--- config.mk ---
export PLATFORM = ihp-sg13g2
export DESIGN_NAME = bgr_trim_sar_flat
export DESIGN_NICKNAME = d
export VERILOG_FILES = /design/src/rtl/bgr_trim_sar_if.sv /design/src/rtl/bgr_trim_sar.sv /design/src/flat_wrapper.sv
export SDC_FILE = /design/constraint.sdc
export NUM_CORES = 1
export LEC_CHECK = 0
export BUFFER_PORTS_ARGS = -buffer_cell sg13g2_buf_2
export CORE_UTILIZATION = 45
export DETAILED_ROUTE_END_ITERATION = 10
export PLACE_DENSITY = 0.67
export REMOVE_ABC_BUFFERS = 1
export SLEW_MARGIN = 5
export SYNTH_ARGS = -nofsm -noshare
export SYNTH_HDL_FRONTEND = slang
export SYNTH_SLANG_ARGS = --single-unit
--- constraint.sdc ---
create_clock -name clk -period 1.6 [get_ports clk]
set_input_delay 0.32 -clock clk [delete_from_list [all_inputs] [get_ports clk]]
set_output_delay 0.32 -clock clk [all_outputs]
set_load 0.05 [all_outputs]
--- src/rtl/bgr_trim_sar_if.sv ---
// ---------------------------------------------------------------------------
// bgr_trim_sar_if
// Bundle between the digital I/O side and the bandgap trim controller.
//   start       : single-cycle calibration request         (master -> slave)
//   cmp_in      : async comparator, 1 = VREF above target   (master -> slave)
//   manual_en   : manual trim override                      (master -> slave)
//   manual_code : manual trim value                         (master -> slave)
//   trim_out    : registered trim code to the BGR DAC       (slave -> master)
//   busy        : calibration in progress                   (slave -> master)
//   done        : calibration finished, held                (slave -> master)
//   cal_ok      : result not saturated, valid with done     (slave -> master)
// ---------------------------------------------------------------------------
interface bgr_trim_sar_if #(
    parameter int TRIM_W = 6
);
    logic              start;
    logic              cmp_in;
    logic              manual_en;
    logic [TRIM_W-1:0] manual_code;
    logic [TRIM_W-1:0] trim_out;
    logic              busy;
    logic              done;
    logic              cal_ok;

    modport master (
        output start, cmp_in, manual_en, manual_code,
        input  trim_out, busy, done, cal_ok
    );

    modport slave (
        input  start, cmp_in, manual_en, manual_code,
        output trim_out, busy, done, cal_ok
    );
endinterface

--- src/rtl/bgr_trim_sar.sv ---
// ---------------------------------------------------------------------------
// bgr_trim_sar
// Successive-approximation trim controller for the bandgap reference.
// Searches MSB first for the trim code that centres VREF, using a
// synchronised, majority-voted comparator reading per bit. A manual override
// forces the trim code directly and aborts any calibration.
// Ports:
//   clk : system clock
//   rst : synchronous reset, active-high
//   bus : bgr_trim_sar_if.slave (start, cmp_in, manual_en, manual_code in;
//         trim_out, busy, done, cal_ok out, all outputs registered)
// ---------------------------------------------------------------------------
module bgr_trim_sar #(
    parameter int TRIM_W     = 6,
    parameter int SETTLE_CYC = 16
) (
    input  logic         clk,
    input  logic         rst,
    bgr_trim_sar_if.slave bus
);
    localparam int BIT_W = (TRIM_W > 1) ? $clog2(TRIM_W) : 1;
    localparam int CNT_W = (SETTLE_CYC > 1) ? $clog2(SETTLE_CYC) : 1;
    localparam logic [TRIM_W-1:0] MID_CODE = {1'b1, {(TRIM_W-1){1'b0}}};
    localparam logic [TRIM_W-1:0] ALL_ONES = {TRIM_W{1'b1}};

    typedef enum logic [2:0] {
        S_IDLE,
        S_SETTLE,
        S_SAMPLE,
        S_DECIDE,
        S_DONE
    } state_t;

    state_t            state_q;
    logic [TRIM_W-1:0] trim_q;
    logic [BIT_W-1:0]  bit_q;
    logic [CNT_W-1:0]  cnt_q;
    logic [1:0]        smp_cnt_q;
    logic [2:0]        smp_q;
    logic              cmp_s1_q;
    logic              cmp_s2_q;
    logic              busy_q;
    logic              done_q;
    logic              cal_ok_q;

    logic [TRIM_W-1:0] dec_code;
    logic [TRIM_W-1:0] nxt_trial;

    function automatic logic maj3(input logic [2:0] s);
        return (s[0] & s[1]) | (s[0] & s[2]) | (s[1] & s[2]);
    endfunction

    // Two-flop synchroniser for the asynchronous comparator output.
    always_ff @(posedge clk) begin
        if (rst) begin
            cmp_s1_q <= 1'b0;
            cmp_s2_q <= 1'b0;
        end else begin
            cmp_s1_q <= bus.cmp_in;
            cmp_s2_q <= cmp_s1_q;
        end
    end

    // Resolve the bit under test (VREF too high -> drop the bit), then
    // prepare the next lower trial bit.
    always_comb begin
        dec_code = trim_q;
        if (maj3(smp_q)) begin
            dec_code[bit_q] = 1'b0;
        end
        nxt_trial = dec_code;
        if (bit_q != '0) begin
            nxt_trial[bit_q - BIT_W'(1)] = 1'b1;
        end
    end

    always_ff @(posedge clk) begin
        if (rst) begin
            state_q   <= S_IDLE;
            trim_q    <= MID_CODE;
            bit_q     <= '0;
            cnt_q     <= '0;
            smp_cnt_q <= '0;
            smp_q     <= '0;
            busy_q    <= 1'b0;
            done_q    <= 1'b0;
            cal_ok_q  <= 1'b0;
        end else if (bus.manual_en) begin
            // Override beats everything, including a same-cycle start.
            state_q  <= S_IDLE;
            trim_q   <= bus.manual_code;
            busy_q   <= 1'b0;
            done_q   <= 1'b0;
            cal_ok_q <= 1'b0;
        end else begin
            case (state_q)
                S_IDLE, S_DONE: begin
                    if (bus.start) begin
                        state_q  <= S_SETTLE;
                        trim_q   <= MID_CODE;
                        bit_q    <= BIT_W'(TRIM_W - 1);
                        cnt_q    <= '0;
                        busy_q   <= 1'b1;
                        done_q   <= 1'b0;
                        cal_ok_q <= 1'b0;
                    end
                end
                S_SETTLE: begin
                    if (cnt_q == CNT_W'(SETTLE_CYC - 1)) begin
                        state_q   <= S_SAMPLE;
                        cnt_q     <= '0;
                        smp_cnt_q <= '0;
                    end else begin
                        cnt_q <= cnt_q + CNT_W'(1);
                    end
                end
                S_SAMPLE: begin
                    smp_q     <= {smp_q[1:0], cmp_s2_q};
                    smp_cnt_q <= smp_cnt_q + 2'd1;
                    if (smp_cnt_q == 2'd2) begin
                        state_q <= S_DECIDE;
                    end
                end
                S_DECIDE: begin
                    if (bit_q != '0) begin
                        trim_q  <= nxt_trial;
                        bit_q   <= bit_q - BIT_W'(1);
                        cnt_q   <= '0;
                        state_q <= S_SETTLE;
                    end else begin
                        trim_q   <= dec_code;
                        busy_q   <= 1'b0;
                        done_q   <= 1'b1;
                        cal_ok_q <= (dec_code != '0) && (dec_code != ALL_ONES);
                        state_q  <= S_DONE;
                    end
                end
                default: state_q <= S_IDLE;
            endcase
        end
    end

    assign bus.trim_out = trim_q;
    assign bus.busy     = busy_q;
    assign bus.done     = done_q;
    assign bus.cal_ok   = cal_ok_q;
endmodule

--- src/flat_wrapper.sv ---
// flat-port wrapper written by rule: the top's interface ports become plain ports
module bgr_trim_sar_flat 
#(
    parameter int TRIM_W     = 6,
    parameter int SETTLE_CYC = 16
)
  (clk, rst, bus_start, bus_cmp_in, bus_manual_en, bus_manual_code, bus_trim_out, bus_busy, bus_done, bus_cal_ok);
  bgr_trim_sar_if #(.TRIM_W(TRIM_W)) bus_i ();
  input  logic clk;
  input  logic rst;
  input wire logic [$bits(bus_i.start)-1:0] bus_start;
  input wire logic [$bits(bus_i.cmp_in)-1:0] bus_cmp_in;
  input wire logic [$bits(bus_i.manual_en)-1:0] bus_manual_en;
  input wire logic [$bits(bus_i.manual_code)-1:0] bus_manual_code;
  output wire logic [$bits(bus_i.trim_out)-1:0] bus_trim_out;
  output wire logic [$bits(bus_i.busy)-1:0] bus_busy;
  output wire logic [$bits(bus_i.done)-1:0] bus_done;
  output wire logic [$bits(bus_i.cal_ok)-1:0] bus_cal_ok;
  assign bus_i.start = bus_start;
  assign bus_i.cmp_in = bus_cmp_in;
  assign bus_i.manual_en = bus_manual_en;
  assign bus_i.manual_code = bus_manual_code;
  assign bus_trim_out = bus_i.trim_out;
  assign bus_busy = bus_i.busy;
  assign bus_done = bus_i.done;
  assign bus_cal_ok = bus_i.cal_ok;
  bgr_trim_sar #(.TRIM_W(TRIM_W), .SETTLE_CYC(SETTLE_CYC)) u_core (.clk(clk), .rst(rst), .bus(bus_i));
endmodule
Yosys cells after proc, flatten, opt, wreduce, memory -nomap -nowiden
Cells that the tools add are included.
{ "word_totals": {"register_bits": 26, "latchBits": 0, "mem_bits_rw": 0, "rom_bits": 0, "in_bits": 11, "out_inout_bits": 9, "elab_cells": 90, "n_memories": 0} }
{ "classes": {"n_addsub": 3, "n_mul": 0, "div_mod_pow": 0, "magnitude_cmp": 4, "n_eq_ne": 13, "shifts": 0, "mux": 31, "bitwise": 9, "reduce_logical": 19} }
{ "op_table": {"columns": ["cell", "n"], "rows": [
  ["$mux W6", 4],
  ["$mux W3", 6],
  ["$mux W4", 3],
  ["$pmux W3 S4", 1],
  ["$pmux W4 S3", 1],
  ["$pmux W6 S2", 1],
  ["$reduce_and A3 Y1", 3],
  ["$reduce_bool A3 Y1", 3],
  ["$lt A3 B4 Y1 const B", 2],
  ["$reduce_and A4 Y1", 2],
  ["$mux W1", 7],
  ["$and A6 B6 Y6", 1],
  ["$demux W1 S3", 2],
  ["$eq A3 B2 Y1 const B", 2],
  ["$ge A3 B1 Y1 const B", 2],
  ["$ne A2 B1 Y1 const B", 3],
  ["$ne A6 B6 Y1 const B", 1],
  ["$not A6 Y6", 1],
  ["$or A6 B6 Y6", 1],
  ["$pmux W1 S2", 3],
  ["$pmux W3 S2", 1],
  ["$reduce_bool A6 Y1", 1],
  ["$add A4 B1 Y4 const B", 1],
  ["$eq A4 B4 Y1 const B", 1],
  ["other kinds (17)", 26]
]} }

Longest topological paths before layout
Gate-level depths: netlist (run 1).
{ "depth": {"word_depth": 11, "ltp_mapped": 6} }

Worst setup path after synthesis (run 1)
Ideal clock, no wire load.
{ "synth_path": {"path_kind": "input-to-reg", "startpoint": "input port bus_manual_en", "endpoint": "register u_core.cnt_q[2]", "arrival_time_ns": 0.839, "path_slack_ns": 0.634, "path_stages": 5, "path_cell_list": "buf_2 -> buf_1 -> nor4_1 -> a21oi_1 -> o21ai_1"} }
{ "synth_via": {"elab_chain_cells": 2} }
{ "synth_lines": {"columns": ["item", "line_no", "source"], "rows": [
  ["start, declared", "flat_wrapper.sv:13", "input wire logic [$bits(bus_i.manual_en)-1:0] bus_manual_en;"],
  ["$not A1 Y1 (no source line)", null, null],
  ["$reduce_and A4 Y1 (no source line)", null, null],
  ["end signal, assigned", "bgr_trim_sar.sv:114", "cnt_q <= cnt_q + CNT_W'(1);"],
  ["end, declared", "bgr_trim_sar.sv:37", "logic [CNT_W-1:0] cnt_q;"]
]} }
Every way passes these cells.
A chain may end at the register's enable or synchronous reset.

Final worst setup path (run 1)
{ "layout_path": {"startpoint": "register u_core.state_q[1]", "endpoint": "register u_core.bit_q[0]"} }
{ "layout_via": {"elab_chain_cells": 4, "elab_cells_between_ends": 9} }
{ "layout_lines": {"columns": ["item", "line_no", "source"], "rows": [
  ["start, declared", "bgr_trim_sar.sv:34", "state_t state_q;"],
  ["start signal, assigned", "bgr_trim_sar.sv:79", "state_q <= S_IDLE;"],
  ["start signal, assigned", "bgr_trim_sar.sv:90", "state_q <= S_IDLE;"],
  ["start signal, assigned", "bgr_trim_sar.sv:99", "state_q <= S_SETTLE;"],
  ["$eq A3 B3 Y1 or $logic_not A3 Y1 (tied branches)", "bgr_trim_sar.sv:96", "case (state_q)"],
  ["$reduce_or A2 Y1", "bgr_trim_sar.sv:96", null],
  ["$ne A2 B2 Y1 (no source line) or $reduce_bool A2 Y1 (tied branches)", null, null],
  ["$reduce_and A4 Y1 (no source line)", null, null],
  ["end signal, assigned", "bgr_trim_sar.sv:101", "bit_q <= BIT_W'(TRIM_W - 1);"],
  ["end signal, assigned", "bgr_trim_sar.sv:127", "bit_q <= bit_q - BIT_W'(1);"],
  ["end, declared", "bgr_trim_sar.sv:36", "logic [BIT_W-1:0] bit_q;"]
]} }
Parallel ways exist; a longest one is shown, timed or not.

==> results.sh, run 1 <==
export IMPL_antenna_found_initial=0
export IMPL_post_dp_cell_area_um2=3230
export IMPL_port_buffers=19
export IMPL_multi_input_area_um2=1460
export IMPL_end_kind="register"
export IMPL_area_growth_pct=13.3
export IMPL_drv_slew=0
export IMPL_crit_arrival_ps=1260
export IMPL_period_share_pct=74.2
export IMPL_fillers=368
export IMPL_wl_metal3_um=2300
export IMPL_num_antenna_cells=0
export IMPL_num_nets_final=259
export IMPL_min_to="u_core.cmp_s1_q"
export IMPL_setup_viol=0
export IMPL_p_seq_share_pct=70.6
export IMPL_firstDrtPassIters=4
export IMPL_drive_above_1_share_pct=14.9
export IMPL_row_count=20
export IMPL_yosys_warnings=1
export IMPL_tns_ps=0
export IMPL_vias_per_cell=5.73
export IMPL_status="finished clean"
export IMPL_io_pins=20
export IMPL_die_h_um=116
export IMPL_regToRegStartpoint="u_core.state_q[1]"
export IMPL_hpwl_um=3830
export IMPL_reg2regPathDepth=5
export IMPL_p_switching_uw=230
export IMPL_postCtsHoldBufs=0
export IMPL_grt_pass1_wl_um=8320
export IMPL_wirelength_um=4990
export IMPL_grtUsageTotal_pct=5.46
export IMPL_intPower_mw=1.05
export IMPL_core_area_um2=6060
export IMPL_htreeDepth=2
export IMPL_r2r_slack_ps=410
export IMPL_grt_ovfl_total=0
export IMPL_drv_fanout=0
export IMPL_vdd_drop_max_mv=3.14
export IMPL_r2r_end="u_core.bit_q[0]"
export IMPL_cp_start_kind="register"
export IMPL_grt_pass1_vias=1461
export IMPL_synth_seq_area_share_pct=43.6
export IMPL_power_density_nw_per_um2=387
export IMPL_wl_per_cell_um=20.1
export IMPL_p_clk_share_pct=20.9
export IMPL_startpoint="u_core.state_q[1]"
export IMPL_fmax_mhz=843
export IMPL_initialDrtViolationCount=81
export IMPL_grt_max_degree=9
export IMPL_die_x_um=116
export IMPL_path_max_fanout=8
export IMPL_min_period_ps=1190
export IMPL_holdCritPathClass="input port to register"
export IMPL_clk_latency_ps=200
export IMPL_start_util_pct=48.2
export IMPL_remaining_drc_errors=0
export IMPL_tapCellCount=0
export IMPL_rsz0062_at_grt="no"
export IMPL_finClkSkew_ps=7.26
export IMPL_avgSynthCellArea_um2=15.0
export IMPL_critPathKind="register to register"
export IMPL_final_area_um2=3310
export IMPL_syn_inst=195
export IMPL_synth_cell_types=35
export IMPL_cellLeakagePower_nw=179
export IMPL_wl_metal4_um=63
export IMPL_die_area_um2=13400
export IMPL_synth_cell_area_um2=2920
export IMPL_p_comb_share_pct=8.5
export IMPL_cts_setup_buffers=0
export IMPL_clock_sinks=26
export IMPL_wl_metal2_um=2620
export IMPL_ant_nets=0
export IMPL_cts_root_buf="buf_4"
export IMPL_whs_ps=270
export IMPL_clk_pin_slew_ps=50
export IMPL_hold_violations=0
export IMPL_gp_congestion=0.473
export IMPL_worstMarginPinSlew_ps=408
export IMPL_pre_cts_ws_ps=437
export IMPL_tritoncts="done"
export IMPL_maxCapViolations=0
export IMPL_relSlewSlack_pct=83.7
export IMPL_required_ps=1670
export IMPL_swShare_pct=18.0
export IMPL_holdPathStages=2
export IMPL_vias=1420
export IMPL_cts_resized=0
export IMPL_cts_buffers=5
export IMPL_clock_path_buffers=2
export IMPL_synth_seq_cells=26
export IMPL_hp_start="bus_cmp_in"
export IMPL_setup_ws_ps=413
export IMPL_seq_area_um2=1270
per-layer routing:
layer	vias to the layer above	global-route usage, %	share of wire [%]
Metal5	-	0	0
Metal1	784	-	-
Metal3	23	9.01	46
Metal2	613	13.3	53
Metal4	0	0	1.3
state kept, by name, indices dropped and copies added (netlist names):
name,flops
u_core.bus.trim_out,6
u_core.smp_cnt_q,2
u_core.bus.cal_ok,1
u_core.smp_q,3
u_core.cmp_s2_q,1
u_core.bit_q,3
u_core.cnt_q,4
u_core.state_q,3
u_core.bus.done,1
u_core.cmp_s1_q,1
u_core.bus.busy,1
worst max-delay path, stage by stage (launching register included):
cell	delay (ps)
dfrbpq_1	260
nand3b_1	310
buf_1	160
or3_1	150
a21o_1	120
a21oi_1	60
per-stage QoR:
| step | total power, mW | util, % | instances |
|---|---|---|---|
| 2_1_floorplan | 0.980 | - | 210 |
| 3_3_place_gp | 1.02 | 53.3 | 241 |
| 3_5_place_dp | 1.02 | 53.3 | 241 |
| 4_1_cts | 1.29 | 54.6 | 248 |
| 5_1_grt | 1.33 | 54.6 | 248 |
| 6_report | 1.28 | 54.6 | 248 |
synth_stat cells, drive strengths merged:
cell type,count,area (um2)
nand3b,5,63.5
buf,10,136
nor4,4,65.3
and2,2,18.1
nand4,3,32.7
o21ai,18,163
nand2b,14,132
dfrbpq,26,1270
inv,9,50.8
nand3,3,27.2
nor3,9,103
and3,1,12.7
nand2,8,58.1
a21o,2,25.4
a221oi,4,58.1
a22oi,9,97.6
nor2,27,207
or2,3,27.2
or3,3,39.9
tiehi,1,7.26
nor2b,11,103
and4,1,14.5
a21oi,22,205
layout by cell type, fill, tap and decap left out, drive strengths merged:
cell type	Yosys	final
dfrbpq	26	26
and3	1	1
tiehi	1	26
nand4	3	3
and2	2	2
or2	3	3
nor3	9	9
nand3b	5	5
buf	10	36
a21o	2	2
inv	9	11
o21ai	18	18
nand2b	14	14
nor2b	11	11
nor4	4	4
nand2	8	8
and4	1	1
nor2	27	27
or3	3	3
a21oi	22	22
a22oi	9	9
nand3	3	3
a221oi	4	4
layout make-up:
cell class | count | area share [%]
flip-flops and latches | 26 | 38.5
clock buffers | 5 | 2.19
multi-input cells | 149 | 43.9
inverters | 9 | 1.53
repair buffers | 31 | 7.84
tie cells | 26 | 5.70
clock inverters | 2 | 0.329
worst max path at each step:
stage                                   to  slack (ps)
CTS                        u_core.bit_q[0]         430
global route        u_core.bus.trim_out[1]         300
floorplan                  u_core.cnt_q[1]         580
detailed placement  u_core.bus.trim_out[3]         440
finish                     u_core.bit_q[0]         410
global placement    u_core.bus.trim_out[3]         460
cells by family (layout without fill, tap and decap cells):
group           Yosys count  in the layout  share of synthesized area, %
other cells               1             26                         0.248
simple gates             94             94                          31.0
compound gates           55             55                          18.8
buf+inv                  19             47                          6.39
flops                    26             26                          43.6
power groups by stage:
| stage | clock network (mW) | logic (mW) | registers, mW |
|---|---|---|---|
| 6_report | 0.268 | 0.109 | 0.903 |
| 5_1_grt | 0.300 | 0.122 | 0.903 |
| 4_1_cts | 0.278 | 0.109 | 0.903 |
| 3_5_place_dp | 0 | 0.108 | 0.915 |
| 3_3_place_gp | 0 | 0.108 | 0.915 |
| 2_1_floorplan | 0 | 0.0502 | 0.930 |
Note: power is estimated with default switching activity, not from simulation.
==> inputs of run 2 (changes only) <==
Settings changed: ABC_AREA set to 1, PLACE_DENSITY 0.67 to 0.7.
Clock period 1.6 ns to 1 ns, I/O delays scaled along.
==> run 2 against run 1 <==
  * Non-clock buffer count rose by 32
  * Utilization up 9.3 points
  * Flip-flop and latch count unchanged
  * Maximum frequency grew 19%
  * Die area down 6.9%
  * Global-route usage increased by 0.058 points
  * Combinational power rose by 110%
  * Register-to-register slack worse by 410 ps
  * Critical endpoint is now u_core.bus.trim_out[2]
  * Largest power group unchanged
==> results.sh, run 2 <==
export IMPL_die_x_um=112
export IMPL_drv_fanout=0
export IMPL_synth_most_common_cell="nand2_1"
export IMPL_syn_inst=185
export IMPL_num_antenna_cells=0
export IMPL_relSlewSlack_pct=93.4
export IMPL_wirelength_um=4950
export IMPL_gp_congestion=0.456
export IMPL_p_seq_share_pct=69.4
export IMPL_rsz0062_at_grt="yes"
export IMPL_layout_commonest_cell="buf_1"
export IMPL_power_density_nw_per_um2=605
export IMPL_vias=1408
export IMPL_wl_per_cell_um=18.0
export IMPL_p_clk_share_pct=19.6
export IMPL_crit_chain="nand3b_1, buf_4, buf_2, nor2_2, buf_2, o21ai_1, a21oi_1"
export IMPL_start_util_pct=48.4
export IMPL_synth_seq_area_share_pct=48.4
export IMPL_synth_seq_cells=26
export IMPL_period_share_pct=99.3
export IMPL_io_pins=20
export IMPL_synth_commonest_cells="29 x nand2_1, 26 x dfrbpq_1, 26 x inv_1"
export IMPL_holdPathStages=2
export IMPL_area_growth_pct=32.2
export IMPL_p_switching_uw=386
export IMPL_whs_ps=153
export IMPL_hpwl_um=3680
export IMPL_tns_ps=0
export IMPL_yosys_area_top_type="dfrbpq_1"
export IMPL_cellLeakagePower_nw=137
export IMPL_pre_cts_ws_ps=-40.6
export IMPL_swShare_pct=18.3
export IMPL_crit_arrival_ps=1060
export IMPL_required_ps=1070
export IMPL_holdCritPathClass="input port to register"
export IMPL_avgSynthCellArea_um2=14.2
export IMPL_synth_top_area_share_pct=48.4
export IMPL_cts_buffers=5
export IMPL_row_count=19
export IMPL_die_h_um=112
export IMPL_antenna_found_initial=0
export IMPL_firstDrtPassIters=4
export IMPL_grt_max_degree=9
export IMPL_finClkSkew_ps=4.66
export IMPL_end_kind="register"
export IMPL_htreeDepth=2
export IMPL_cp_start_kind="register"
export IMPL_vdd_drop_max_mv=4.74
export IMPL_port_buffers=19
export IMPL_hold_violations=0
export IMPL_clk_latency_ps=190
export IMPL_synth_ff_type="dfrbpq_1"
export IMPL_clk_pin_slew_ps=50
export IMPL_cp_slowest_cell="dfrbpq_2"
export IMPL_synth_cell_area_um2=2630
export IMPL_fmax_mhz=1010
export IMPL_grt_pass1_wl_um=7650
export IMPL_tapCellCount=0
export IMPL_core_area_um2=5450
export IMPL_grt_pass1_vias=1401
export IMPL_ant_nets=0
export IMPL_setup_ws_ps=6.58
export IMPL_intPower_mw=1.72
export IMPL_netlist_top_cells_area="dfrbpq_1 48%, a21oi_1 8.6%, nand2_1 8.0%"
export IMPL_post_dp_cell_area_um2=3170
export IMPL_remaining_drc_errors=0
export IMPL_p_comb_share_pct=11.0
export IMPL_final_area_um2=3480
export IMPL_die_area_um2=12400
export IMPL_status="finished clean"
export IMPL_vias_per_cell=5.12
export IMPL_path_max_fanout=6
export IMPL_drv_slew=0
export IMPL_cp_common_cell="buf_2"
export IMPL_synth_cell_types=26
export IMPL_slowest_delay_ps=210
export IMPL_critPathKind="register to register"
export IMPL_tritoncts="done"
export IMPL_drive_above_1_share_pct=29.1
export IMPL_yosys_warnings=1
export IMPL_reg2regPathDepth=7
export IMPL_clock_sinks=26
export IMPL_cts_root_buf="buf_4"
export IMPL_worstMarginPinSlew_ps=165
export IMPL_most_common_layout_cells="35 x buf_1, 26 x buf_2, 26 x tiehi"
export IMPL_setup_viol=0
export IMPL_total_power_mw=2.11
export IMPL_maxCapViolations=0
export IMPL_initialDrtViolationCount=72
export IMPL_clock_path_buffers=2
export IMPL_largest_reg_flops=6
export IMPL_num_nets_final=286
export IMPL_min_period_ps=993
export IMPL_grt_ovfl_total=0
export IMPL_grtUsageTotal_pct=5.51
## run 2: cell count changes in the layout (fill, tap and decap cells not counted), moves of 7 or more
| cell | change |
|---|---|
| dfrbpq_2 | +9 |
| buf_1 | +23 |
| buf_2 | +7 |
| dfrbpq_1 | -9 |
| nand2b_1 | -11 |
| nor2b_1 | -8 |
| inv_1 | +13 |
| nand2_2 | +10 |
| nand2_1 | +12 |
| nor2_1 | -13 |
## run 2: critical path, delay by kind of cell, from the launching register on
| kind | cells | cell delay, ps |
|---|---|---|
| compound gates | 2 | 150 |
| flops | 1 | 210 |
| buf+inv | 3 | 300 |
| simple gates | 2 | 210 |
## run 2: cell families after synthesis
family                 share of synthesized area [%]
AO/OA/AOI/OAI                                   17.6
XOR/XNOR                                       0.551
buffers and inverters                           7.92
flip-flops                                      48.4
other                                          0.276
AND/OR/NAND/NOR                                 25.3
## run 2: path summary, 6_finish.rpt
check | startpoint | to | slack, ps
worst max-delay path | u_core.state_q[1] | u_core.bus.trim_out[2] | 7
worst min-delay path | bus_cmp_in | u_core.cmp_s1_q | 150
worst min register to register | u_core.cmp_s1_q | u_core.cmp_s2_q | 270
worst max register to register | u_core.state_q[1] | u_core.bus.trim_out[2] | 7
## run 2: metrics by stage
| step | std cells | util (%) |
|---|---|---|
| floorplan | 205 | - |
| global placement | 253 | 58.1 |
| detailed placement | 253 | 58.1 |
| CTS | 264 | 60.4 |
| global route | 275 | 63.9 |
| finish | 275 | 63.9 |
## run 2: power by group through the flow
| stage | sequential, mW | clock [mW] | combinational, mW |
|---|---|---|---|
| 2_1_floorplan | 1.49 | 0 | 0.106 |
| 3_3_place_gp | 1.47 | 0 | 0.206 |
| 3_5_place_dp | 1.47 | 0 | 0.207 |
| 4_1_cts | 1.46 | 0.428 | 0.211 |
| 5_1_grt | 1.46 | 0.473 | 0.258 |
| 6_report | 1.46 | 0.413 | 0.232 |
## run 2: per-layer routing
layer | up-vias | GRT usage [%] | share of wire, % | wire length [um]
Metal1 | 776 | - | - | -
Metal3 | 27 | 8.73 | 40 | 1990
Metal2 | 603 | 14.0 | 56 | 2760
Metal4 | 2 | 0 | 3.9 | 193
Metal5 | - | 0 | 0.18 | 9
## run 2: cell type report
| class | count | area (um2) |
|---|---|---|
| Fill cell | 300 | 1970 |
| Sequential cell | 26 | 1290 |
| Multi-Input combinational cell | 126 | 1230 |
| Timing Repair Buffer | 63 | 528 |
| Tie cell | 26 | 189 |
| Inverter | 27 | 158 |
| Clock buffer | 5 | 72.6 |
| Clock inverter | 2 | 10.9 |
## run 2: what timing repair did
action                                  4_1_cts  5_1_grt
resized for setup                             4       32
hold buffers                                  0        0
endpoints found under the setup margin       10       20
endpoints found under the hold margin         0        0
pin swaps                                     3       24
setup buffers                                 4       12
==> inputs of run 3 (changes only) <==
Settings changed: CELL_PAD_IN_SITES_DETAIL_PLACEMENT set to 2, CELL_PAD_IN_SITES_GLOBAL_PLACEMENT set to 2, CORE_ASPECT_RATIO set to 2, CORE_UTILIZATION 45 to 33, PLACE_DENSITY 0.7 to 0.79.
==> run 3 against run 2 <==
  * The flow now finishes with violations (setup timing)
  * Global-route usage is 0.85 points higher
  * Maximum frequency is 9.2% lower
  * Final area is 11% higher
  * Register-to-register slack got worse by 100 ps
  * Critical path type unchanged
==> results.sh, run 3 (synthesized netlist as in run 2, its figures left out) <==
export IMPL_violations="setup timing"
export IMPL_cts_root_buf="buf_4"
export IMPL_antenna_found_initial=0
export IMPL_start_util_pct=33.6
export IMPL_cellLeakagePower_nw=259
export IMPL_area_growth_pct=46.8
export IMPL_regToRegStartpoint="u_core.state_q[2]"
export IMPL_num_antenna_cells=0
export IMPL_ant_nets=0
export IMPL_num_nets_final=316
export IMPL_relSlewSlack_pct=92.1
export IMPL_remaining_drc_errors=0
export IMPL_required_ps=1080
export IMPL_holdCritPathClass="input port to register"
export IMPL_tritoncts="done"
export IMPL_drive_above_1_share_pct=37.0
export IMPL_holdPathStages=2
export IMPL_grt_pass1_vias=1598
export IMPL_setup_viol=20
export IMPL_period_share_pct=109
export IMPL_cts_buffers=5
export IMPL_hp_start="bus_cmp_in"
export IMPL_most_common_layout_cells="55 x buf_1, 32 x buf_2, 26 x tiehi"
export IMPL_slowest_delay_ps=210
export IMPL_row_count=33
export IMPL_grt_pass1_wl_um=10800
export IMPL_firstDrtPassIters=4
export IMPL_vias=1655
export IMPL_die_area_um2=15800
export IMPL_cp_slowest_cell="dfrbpq_2"
export IMPL_power_density_nw_per_um2=569
export IMPL_hold_violations=0
export IMPL_maxCapViolations=0
export IMPL_die_x_um=98.2
export IMPL_wirelength_um=7810
export IMPL_cp_start_kind="register"
export IMPL_reg2regPathDepth=8
export IMPL_drv_slew=0
export IMPL_grt_max_degree=9
export IMPL_final_area_um2=3870
export IMPL_worstMarginPinSlew_ps=197
export IMPL_rsz0062_at_grt="yes"
export IMPL_critPathKind="register to register"
export IMPL_post_dp_cell_area_um2=3310
export IMPL_min_to="u_core.cmp_s1_q"
export IMPL_clk_pin_slew_ps=50
export IMPL_vdd_drop_max_mv=12.8
export IMPL_core_area_um2=7840
export IMPL_clock_sinks=26
export IMPL_crit_arrival_ps=1180
export IMPL_port_buffers=19
export IMPL_end_kind="register"
export IMPL_largest_reg_flops=6
export IMPL_grtUsageTotal_pct=6.37
export IMPL_status="complete, but fails checks"
export IMPL_clk_latency_ps=200
export IMPL_fillers=539
export IMPL_grt_ovfl_total=0
export IMPL_r2r_end="u_core.state_q[0]"
export IMPL_vias_per_cell=5.43
export IMPL_drv_fanout=0
export IMPL_setup_ws_ps=-94.0
export IMPL_tns_ps=-804
export IMPL_fmax_mhz=914
export IMPL_path_max_fanout=4
export IMPL_die_h_um=161
export IMPL_clock_path_buffers=2
export IMPL_crit_chain="buf_1, nor3_2, buf_2, buf_1, a22oi_1, nand2_2, o21ai_1, and2_1"
export IMPL_min_period_ps=1090
export IMPL_io_pins=20
export IMPL_wl_per_cell_um=25.6
export IMPL_finClkSkew_ps=6.32
export IMPL_hpwl_um=5240
export IMPL_r2r_slack_ps=-90
export IMPL_cp_common_cell="buf_1"
export IMPL_layout_commonest_cell="buf_1"
export IMPL_tapCellCount=0
export IMPL_gp_congestion=0.454
export IMPL_htreeDepth=2
export IMPL_initialDrtViolationCount=131
[run 3: changes by cell type in the layout (fill, tap and decap cells not counted), moves of 2 or more]
cell / previous run / this run
a21oi_1: 22 / 18
a21oi_2: 4 / 8
inv_1: 23 / 21
nand2_1: 20 / 10
nand2_2: 10 / 20
buf_8: 1 / 5
buf_1: 35 / 55
nor2_2: 8 / 13
nor2_1: 11 / 6
buf_2: 26 / 32
[run 3: timing repair]
item	in CTS	in global routing
setup buffers	13	16
hold buffers	0	0
pin swaps	10	25
setup endpoints to repair	22	22
hold endpoints to repair	0	0
resized for setup	32	35
[run 3: through the flow]
step	hold slack (ps)	setup slack, ps	total power [mW]	util, %	instances
5_1_grt	142	-172	2.28	49.3	305
3_5_place_dp	259	-103	1.72	42.2	271
6_report	151	-94.0	2.20	49.3	305
4_1_cts	144	-18.6	2.17	46.3	291
2_1_floorplan	243	-1.42	1.60	-	205
3_3_place_gp	252	-83.7	1.71	42.2	271
[run 3: power breakdown]
part           switching (mW)  total [mW]  internal [mW]
registers              0.0228        1.46           1.44
clock network           0.242       0.434          0.192
logic                   0.186       0.304          0.118
[run 3: worst max-delay path by stage]
stage / end / start / cells after the start / slack, ps
4_1_cts: u_core.bus.cal_ok / u_core.state_q[2] / 8 / -20
6_report: u_core.state_q[0] / u_core.state_q[2] / 8 / -90
3_5_place_dp: u_core.bus.cal_ok / u_core.bit_q[1] / 9 / -100
5_1_grt: u_core.state_q[0] / u_core.state_q[2] / 8 / -170
2_1_floorplan: u_core.cnt_q[1] / u_core.state_q[2] / 6 / -1
3_3_place_gp: u_core.bus.cal_ok / u_core.bit_q[1] / 9 / -80
[run 3: per-layer routing]
layer	vias to the layer above	track usage, %	wire length (um)
Metal5	-	0	0
Metal4	0	0	315
Metal3	53	6.61	2290
Metal2	758	20.4	5200
Metal1	844	-	-
[run 3: final cells by class]
| type | instances | area (um2) | share of cell area [%] |
|---|---|---|---|
| clock buffer | 5 | 72.6 | 1.88 |
| clock inverter | 2 | 10.9 | 0.281 |
| inverter | 27 | 165 | 4.27 |
| multi-input combinational | 126 | 1320 | 34.1 |
| sequential | 26 | 1290 | 33.4 |
| tie | 26 | 189 | 4.88 |
| timing repair buffer | 93 | 822 | 21.2 |
[run 3: worst max-delay path: cells and delay by family, from the launching register on]
family / cells / cell delay [ps]
AO/OA/AOI/OAI: 2 / 260
buffers and inverters: 3 / 240
flip-flops: 1 / 210
AND/OR/NAND/NOR: 3 / 260
